File: src/rtl/regfile_sb_param_if.sv
// Register-file port bundle: decode/writeback side drives the master modport,
// the register file itself sits on the slave modport.
interface regfile_sb_param_if #(
  parameter int DATA_W = 32,
  parameter int ADDR_W = 5
);
  logic              EN;
  logic              write;
  logic [ADDR_W-1:0] selectW1;
  logic [DATA_W-1:0] wdata1;
  logic              write2;
  logic [ADDR_W-1:0] selectW2;
  logic [DATA_W-1:0] wdata2;
  logic              reserve;
  logic [ADDR_W-1:0] selectRes;
  logic              read;
  logic [ADDR_W-1:0] selectR1;
  logic [ADDR_W-1:0] selectR2;
  logic [DATA_W-1:0] outA;
  logic [DATA_W-1:0] outB;
  logic              busyA;
  logic              busyB;

  modport master (
    output EN, write, selectW1, wdata1, write2, selectW2, wdata2,
           reserve, selectRes, read, selectR1, selectR2,
    input  outA, outB, busyA, busyB
  );

  modport slave (
    input  EN, write, selectW1, wdata1, write2, selectW2, wdata2,
           reserve, selectRes, read, selectR1, selectR2,
    output outA, outB, busyA, busyB
  );
endinterface

File: src/rtl/regfile_sb_param.sv
// Dual-write, dual-read register file with same-cycle write forwarding and a
// per-register busy scoreboard tracking pending writebacks.
module regfile_sb_param #(
  parameter int DATA_W   = 32,
  parameter int ADDR_W   = 5,
  parameter bit ZERO_REG = 1'b1,
  parameter bit BYPASS   = 1'b1
) (
  input  logic               clk,
  input  logic               rst,
  regfile_sb_param_if.slave  bus
);
  localparam int DEPTH = 2 ** ADDR_W;

  logic [DATA_W-1:0] regs_reg [DEPTH];
  logic [DEPTH-1:0]  busy_reg;
  logic [DEPTH-1:0]  busy_next;
  logic [DATA_W-1:0] outa_reg, outb_reg;
  logic [DATA_W-1:0] outa_next, outb_next;
  logic              busya_reg, busyb_reg;
  logic              wr1, wr2, res, rd;

  assign wr1 = bus.EN & bus.write;
  assign wr2 = bus.EN & bus.write2;
  assign res = bus.EN & bus.reserve;
  assign rd  = bus.EN & bus.read;

  generate
    for (genvar gi = 0; gi < DEPTH; gi++) begin : g_reg
      localparam bit HARD_ZERO = ZERO_REG && (gi == 0);
      logic hit1, hit2, hitr;

      assign hit1 = wr1 && (bus.selectW1 == ADDR_W'(gi));
      assign hit2 = wr2 && (bus.selectW2 == ADDR_W'(gi));
      assign hitr = res && (bus.selectRes == ADDR_W'(gi));

      // A reservation in the same cycle as a write belongs to the next producer.
      assign busy_next[gi] = !HARD_ZERO && (hitr || (!(hit1 || hit2) && busy_reg[gi]));

      always_ff @(posedge clk or posedge rst) begin
        if (rst) begin
          regs_reg[gi] <= '0;
        end else if (!HARD_ZERO && (hit1 || hit2)) begin
          regs_reg[gi] <= hit2 ? bus.wdata2 : bus.wdata1;
        end
      end
    end
  endgenerate

  function automatic logic [DATA_W-1:0] read_value(input logic [ADDR_W-1:0] sel);
    logic [DATA_W-1:0] v;
    v = regs_reg[sel];
    if (BYPASS) begin
      if (wr2 && bus.selectW2 == sel) begin
        v = bus.wdata2;
      end else if (wr1 && bus.selectW1 == sel) begin
        v = bus.wdata1;
      end
    end
    if (ZERO_REG && sel == '0) begin
      v = '0;
    end
    return v;
  endfunction

  assign outa_next = read_value(bus.selectR1);
  assign outb_next = read_value(bus.selectR2);

  always_ff @(posedge clk or posedge rst) begin
    if (rst) begin
      busy_reg <= '0;
    end else begin
      busy_reg <= busy_next;
    end
  end

  // Busy outputs reflect the scoreboard after this edge's reserve/write updates.
  always_ff @(posedge clk or posedge rst) begin
    if (rst) begin
      outa_reg  <= '0;
      outb_reg  <= '0;
      busya_reg <= 1'b0;
      busyb_reg <= 1'b0;
    end else if (rd) begin
      outa_reg  <= outa_next;
      outb_reg  <= outb_next;
      busya_reg <= busy_next[bus.selectR1];
      busyb_reg <= busy_next[bus.selectR2];
    end
  end

  assign bus.outA  = outa_reg;
  assign bus.outB  = outb_reg;
  assign bus.busyA = busya_reg;
  assign bus.busyB = busyb_reg;
endmodule

File: src/flat_wrapper.sv
// flat-port wrapper written by rule: the top's interface ports become plain ports
module regfile_sb_param_flat 
#(
  parameter int DATA_W   = 32,
  parameter int ADDR_W   = 5,
  parameter bit ZERO_REG = 1'b1,
  parameter bit BYPASS   = 1'b1
)
  (clk, rst, bus_EN, bus_write, bus_selectW1, bus_wdata1, bus_write2, bus_selectW2, bus_wdata2, bus_reserve, bus_selectRes, bus_read, bus_selectR1, bus_selectR2, bus_outA, bus_outB, bus_busyA, bus_busyB);
  regfile_sb_param_if #(.DATA_W(DATA_W), .ADDR_W(ADDR_W)) bus_i ();
  input  logic clk;
  input  logic rst;
  input wire logic [$bits(bus_i.EN)-1:0] bus_EN;
  input wire logic [$bits(bus_i.write)-1:0] bus_write;
  input wire logic [$bits(bus_i.selectW1)-1:0] bus_selectW1;
  input wire logic [$bits(bus_i.wdata1)-1:0] bus_wdata1;
  input wire logic [$bits(bus_i.write2)-1:0] bus_write2;
  input wire logic [$bits(bus_i.selectW2)-1:0] bus_selectW2;
  input wire logic [$bits(bus_i.wdata2)-1:0] bus_wdata2;
  input wire logic [$bits(bus_i.reserve)-1:0] bus_reserve;
  input wire logic [$bits(bus_i.selectRes)-1:0] bus_selectRes;
  input wire logic [$bits(bus_i.read)-1:0] bus_read;
  input wire logic [$bits(bus_i.selectR1)-1:0] bus_selectR1;
  input wire logic [$bits(bus_i.selectR2)-1:0] bus_selectR2;
  output wire logic [$bits(bus_i.outA)-1:0] bus_outA;
  output wire logic [$bits(bus_i.outB)-1:0] bus_outB;
  output wire logic [$bits(bus_i.busyA)-1:0] bus_busyA;
  output wire logic [$bits(bus_i.busyB)-1:0] bus_busyB;
  assign bus_i.EN = bus_EN;
  assign bus_i.write = bus_write;
  assign bus_i.selectW1 = bus_selectW1;
  assign bus_i.wdata1 = bus_wdata1;
  assign bus_i.write2 = bus_write2;
  assign bus_i.selectW2 = bus_selectW2;
  assign bus_i.wdata2 = bus_wdata2;
  assign bus_i.reserve = bus_reserve;
  assign bus_i.selectRes = bus_selectRes;
  assign bus_i.read = bus_read;
  assign bus_i.selectR1 = bus_selectR1;
  assign bus_i.selectR2 = bus_selectR2;
  assign bus_outA = bus_i.outA;
  assign bus_outB = bus_i.outB;
  assign bus_busyA = bus_i.busyA;
  assign bus_busyB = bus_i.busyB;
  regfile_sb_param #(.DATA_W(DATA_W), .ADDR_W(ADDR_W), .ZERO_REG(ZERO_REG), .BYPASS(BYPASS)) u_core (.clk(clk), .rst(rst), .bus(bus_i));
endmodule
File: config.mk
export PLATFORM = asap7
export DESIGN_NAME = regfile_sb_param_flat
export DESIGN_NICKNAME = d
export VERILOG_FILES = /design/src/rtl/regfile_sb_param_if.sv /design/src/rtl/regfile_sb_param.sv /design/src/flat_wrapper.sv
export SDC_FILE = /design/constraint.sdc
export NUM_CORES = 2
export LEC_CHECK = 0
export ABC_AREA = 1
export BUFFER_PORTS_ARGS = -buffer_cell BUFx2_ASAP7_75t_R
export CAP_MARGIN = 15
export CORE_MARGIN = 2
export CORE_UTILIZATION = 54
export CORNER = TC
export DETAILED_ROUTE_END_ITERATION = 10
export PLACE_DENSITY = 0.75
export SETUP_SLACK_MARGIN = 2.0
export SYNTH_ARGS = -nofsm -noshare
export SYNTH_HDL_FRONTEND = slang
export SYNTH_SLANG_ARGS = --single-unit
export TNS_END_PERCENT = 5
File: constraint.sdc
# times in ps, capacitances in fF
create_clock -name clk -period 3390 [get_ports clk]
set_input_delay 508.5 -clock clk [delete_from_list [all_inputs] [get_ports clk]]
set_output_delay 508.5 -clock clk [all_outputs]
set_load 1 [all_outputs]
==> results.yml <==
sta:
  finClkSkew_ps: 13.8
  period_needed_ps: 1013
  worst_slew_pin_slew_ps: 368
  hold_ws_ps: 55.7
  setup_slack_ps: 2377
  fmax_mhz: 987
  max_slew_margin_pct: -14.9
  rsz0062_at_grt: "no"
  hold_viol_final: 0
  setup_viol: 0
  finalSetupTns_ps: 0
  slew_violations: 63
  finalCritPeriodShare_pct: 29.9
synth:
  yosys_register_bits: 1089
  ys_types: 38
  ys_async_sr_fraction_pct: 100
  ys_seq_area_share_pct: 36.7
  netlist.area_leader.share_pct: 36.7
  ys.warnings.count: 1
  synth_top_area_cell: "DFFASRHQNx1"
  avgSynthCellArea_um2: 0.129
  syn_inst: 8716
  synthFlopType: "DFFASRHQNx1"
  syn_area_um2: 1120
  synth_most_common_cell: "AO21x1"
  netlist_top_cells_count: "AO21x1, DFFASRHQNx1, BUFx2, INVx1, OAI21x1"
  synthTopCellsByArea: "DFFASRHQNx1, AO21x1, OAI21x1, BUFx2, AO221x1"
layout:
  postLayoutCellArea_um2: 1180
  drive_gt1_share_pct: 11.3
  largest_register_ffs: 992
  finish.utilization_pct: 57.3
  n_antenna_cell: 0
  stdcell_count: 9773
  nets: 9398
  area_growth_syn_to_layout_pct: 5.33
detailed_routing:
  wl_m3_um: 20500
  dr.first_iter.drc_count: 4187
  drt-total-wl_um: 47100
  wire_per_inst_um: 4.82
  vias: 105000
  route.detailed.drc: 0
  drt-pass1-iter-count: 6
  wl_m4_um: 11900
  m2Wirelength_um: 10200
  via_per_inst: 10.7
  ant_nets: 0
clock_tree:
  cts_hold_buf: 0
  cts_buffers: 61
  cts.reportedPaths.clkPinSlew_ps: 20
  cts_tree: "done"
  cts-root-buf: "BUFx16f"
  ctsHtreeMaxLevel: 2
  cts_buffer_depth: 3
  clk_latency_ps: 112
  cts_setup_buffers: 0
  cts.sinks: 1089
  cts-resized-gates: 0
floorplanning:
  start_util_pct: 54.4
  core_um2: 2060
  die_x_um: 49.6
  die_h_um: 49.6
  io_pins: 162
  die-area_um2: 2460
  row_count: 168
setup_path:
  worstPathRequired_ps: 3473
  path_cells: "BUFx3 > NOR2x1 > INVx2 > BUFx3 > OA22x2 > AO21x1 > NAND3x1 > NOR2x1 > OAI21x1 > AOI21x1 > OAI21x1"
  ff2ff_path_depth: 8
  cp-start-kind: "primary input"
  arrival_ps: 1096
  crit_fanout: 29
  reg2reg_slack_ps: 3107
  rr_startpoint: "u_core.regs_reg[158]"
  critPathKind: "in -> reg"
  timing.rr.end: "u_core.bus.outB[30]"
  cp_slowest_cell: "INVx2"
  slowest_delay_ps: 121
  endpoint_kind: "register"
placement:
  placedCellCount: 9656
  dp_hpwl_um: 28400
  post_dp_cell_area_um2: 1150
  gp_congestion: 0.670
  port-buffer-count: 161
  dp_slack_ps: 2317
hold_path:
  worstHoldEndpoint: "u_core.regs_reg[115]"
  min-delay-path-class: "reg -> reg"
  hp-start: "u_core.regs_reg[115]"
  min_path_cells: 1
global_routing:
  gr-total-overflow: 0
  groute.usage.overall_pct: 21.7
  grt_pass1_wl_um: 62800
  grt_max_degree: 128
  grt_pass1_vias: 87800
power:
  pwr_density_cell_nw_per_um2: 1050
  p_seq_share_pct: 43.3
  clkPwrFrac_pct: 29.1
  p_sw_share_pct: 34.4
  p_comb_share_pct: 27.6
  netSwitchingPower_mw: 0.430
  power.leakage_nw: 809
  power_mw: 1.25
  p_int_mw: 0.818
  peakVddDrop_uv: 710
status:
  violations: "max-slew violations"
  run_status: "complete, but fails checks"
job:
  drv_cap: 0
==> worst max-delay path: cells and delay by family <==
family          cells  cell delay, ps
buf+inv             3             233
simple gates        3             158
compound gates      5             120
==> final cells by class <==
type	count	area (µm²)
Clock buffer	96	32.4
Clock inverter	17	2.01
Fill cell	10700	881
Inverter	929	41.4
Multi-Input combinational cell	5743	600
Sequential cell	1089	413
Tap cell	421	12.3
Tie cell	1089	47.6
Timing Repair Buffer	389	35.2
==> how the worst max path moves through the flow <==
stage / from / slack [ps] / end / cells past startpoint
3_5_place_dp: bus_selectR1[1] / 2317 / u_core.bus.outA[13] / 11
4_1_cts: bus_selectR1[1] / 2434 / u_core.bus.outA[13] / 11
3_3_place_gp: bus_selectR1[1] / 2307 / u_core.bus.outA[13] / 11
6_report: bus_selectR1[1] / 2377 / u_core.bus.outA[13] / 11
2_1_floorplan: rst / 1356 / u_core.bus.busyA / 1
5_1_grt: bus_selectR1[1] / 2405 / u_core.bus.outA[13] / 11
==> power by group through the flow <==
stage               registers, mW  clock network [mW]  logic [mW]
global placement            0.544                   0       0.329
floorplan                   0.542                   0       0.281
global route                0.544               0.369       0.354
CTS                         0.539               0.357       0.335
detailed placement          0.546                   0       0.334
finish                      0.540               0.364       0.345
==> placed cells by master, fill, tap and decap left out, types with 33 or more instances in the layout <==
cell	count
AO21x1	2255
DFFASRHQNx1	1089
TIEHIx1	1089
INVx1	898
OAI21x1	732
AO221x1	434
AND3x1	431
OA21x2	406
NAND2x1	372
AOI21x1	244
NOR2x1	224
BUFx3	199
AOI221x1	184
BUFx2	162
AO32x1	111
BUFx24	62
AO22x1	56
OR3x1	47
AOI22x1	38
AND2x2	36
OAI22x1	33
==> cells by family after synthesis <==
kind of cell	after synthesis	share of synthesized area [%]
compound gates	4535	43.6
flops	1089	36.7
xor+xnor	12	0.171
other cells	1	0.00389
buf+inv	1883	9.88
simple gates	1196	9.67
==> routing by layer <==
layer / share of wire, % / track usage [%]
M4: 25 / 13.9
M3: 44 / 40.5
M5: 8.6 / 10.7
M6: 0.63 / 0.292
M7: 0.42 / 0.818
M2: 22 / 42.0
Power figures use the tool's default switching activity.
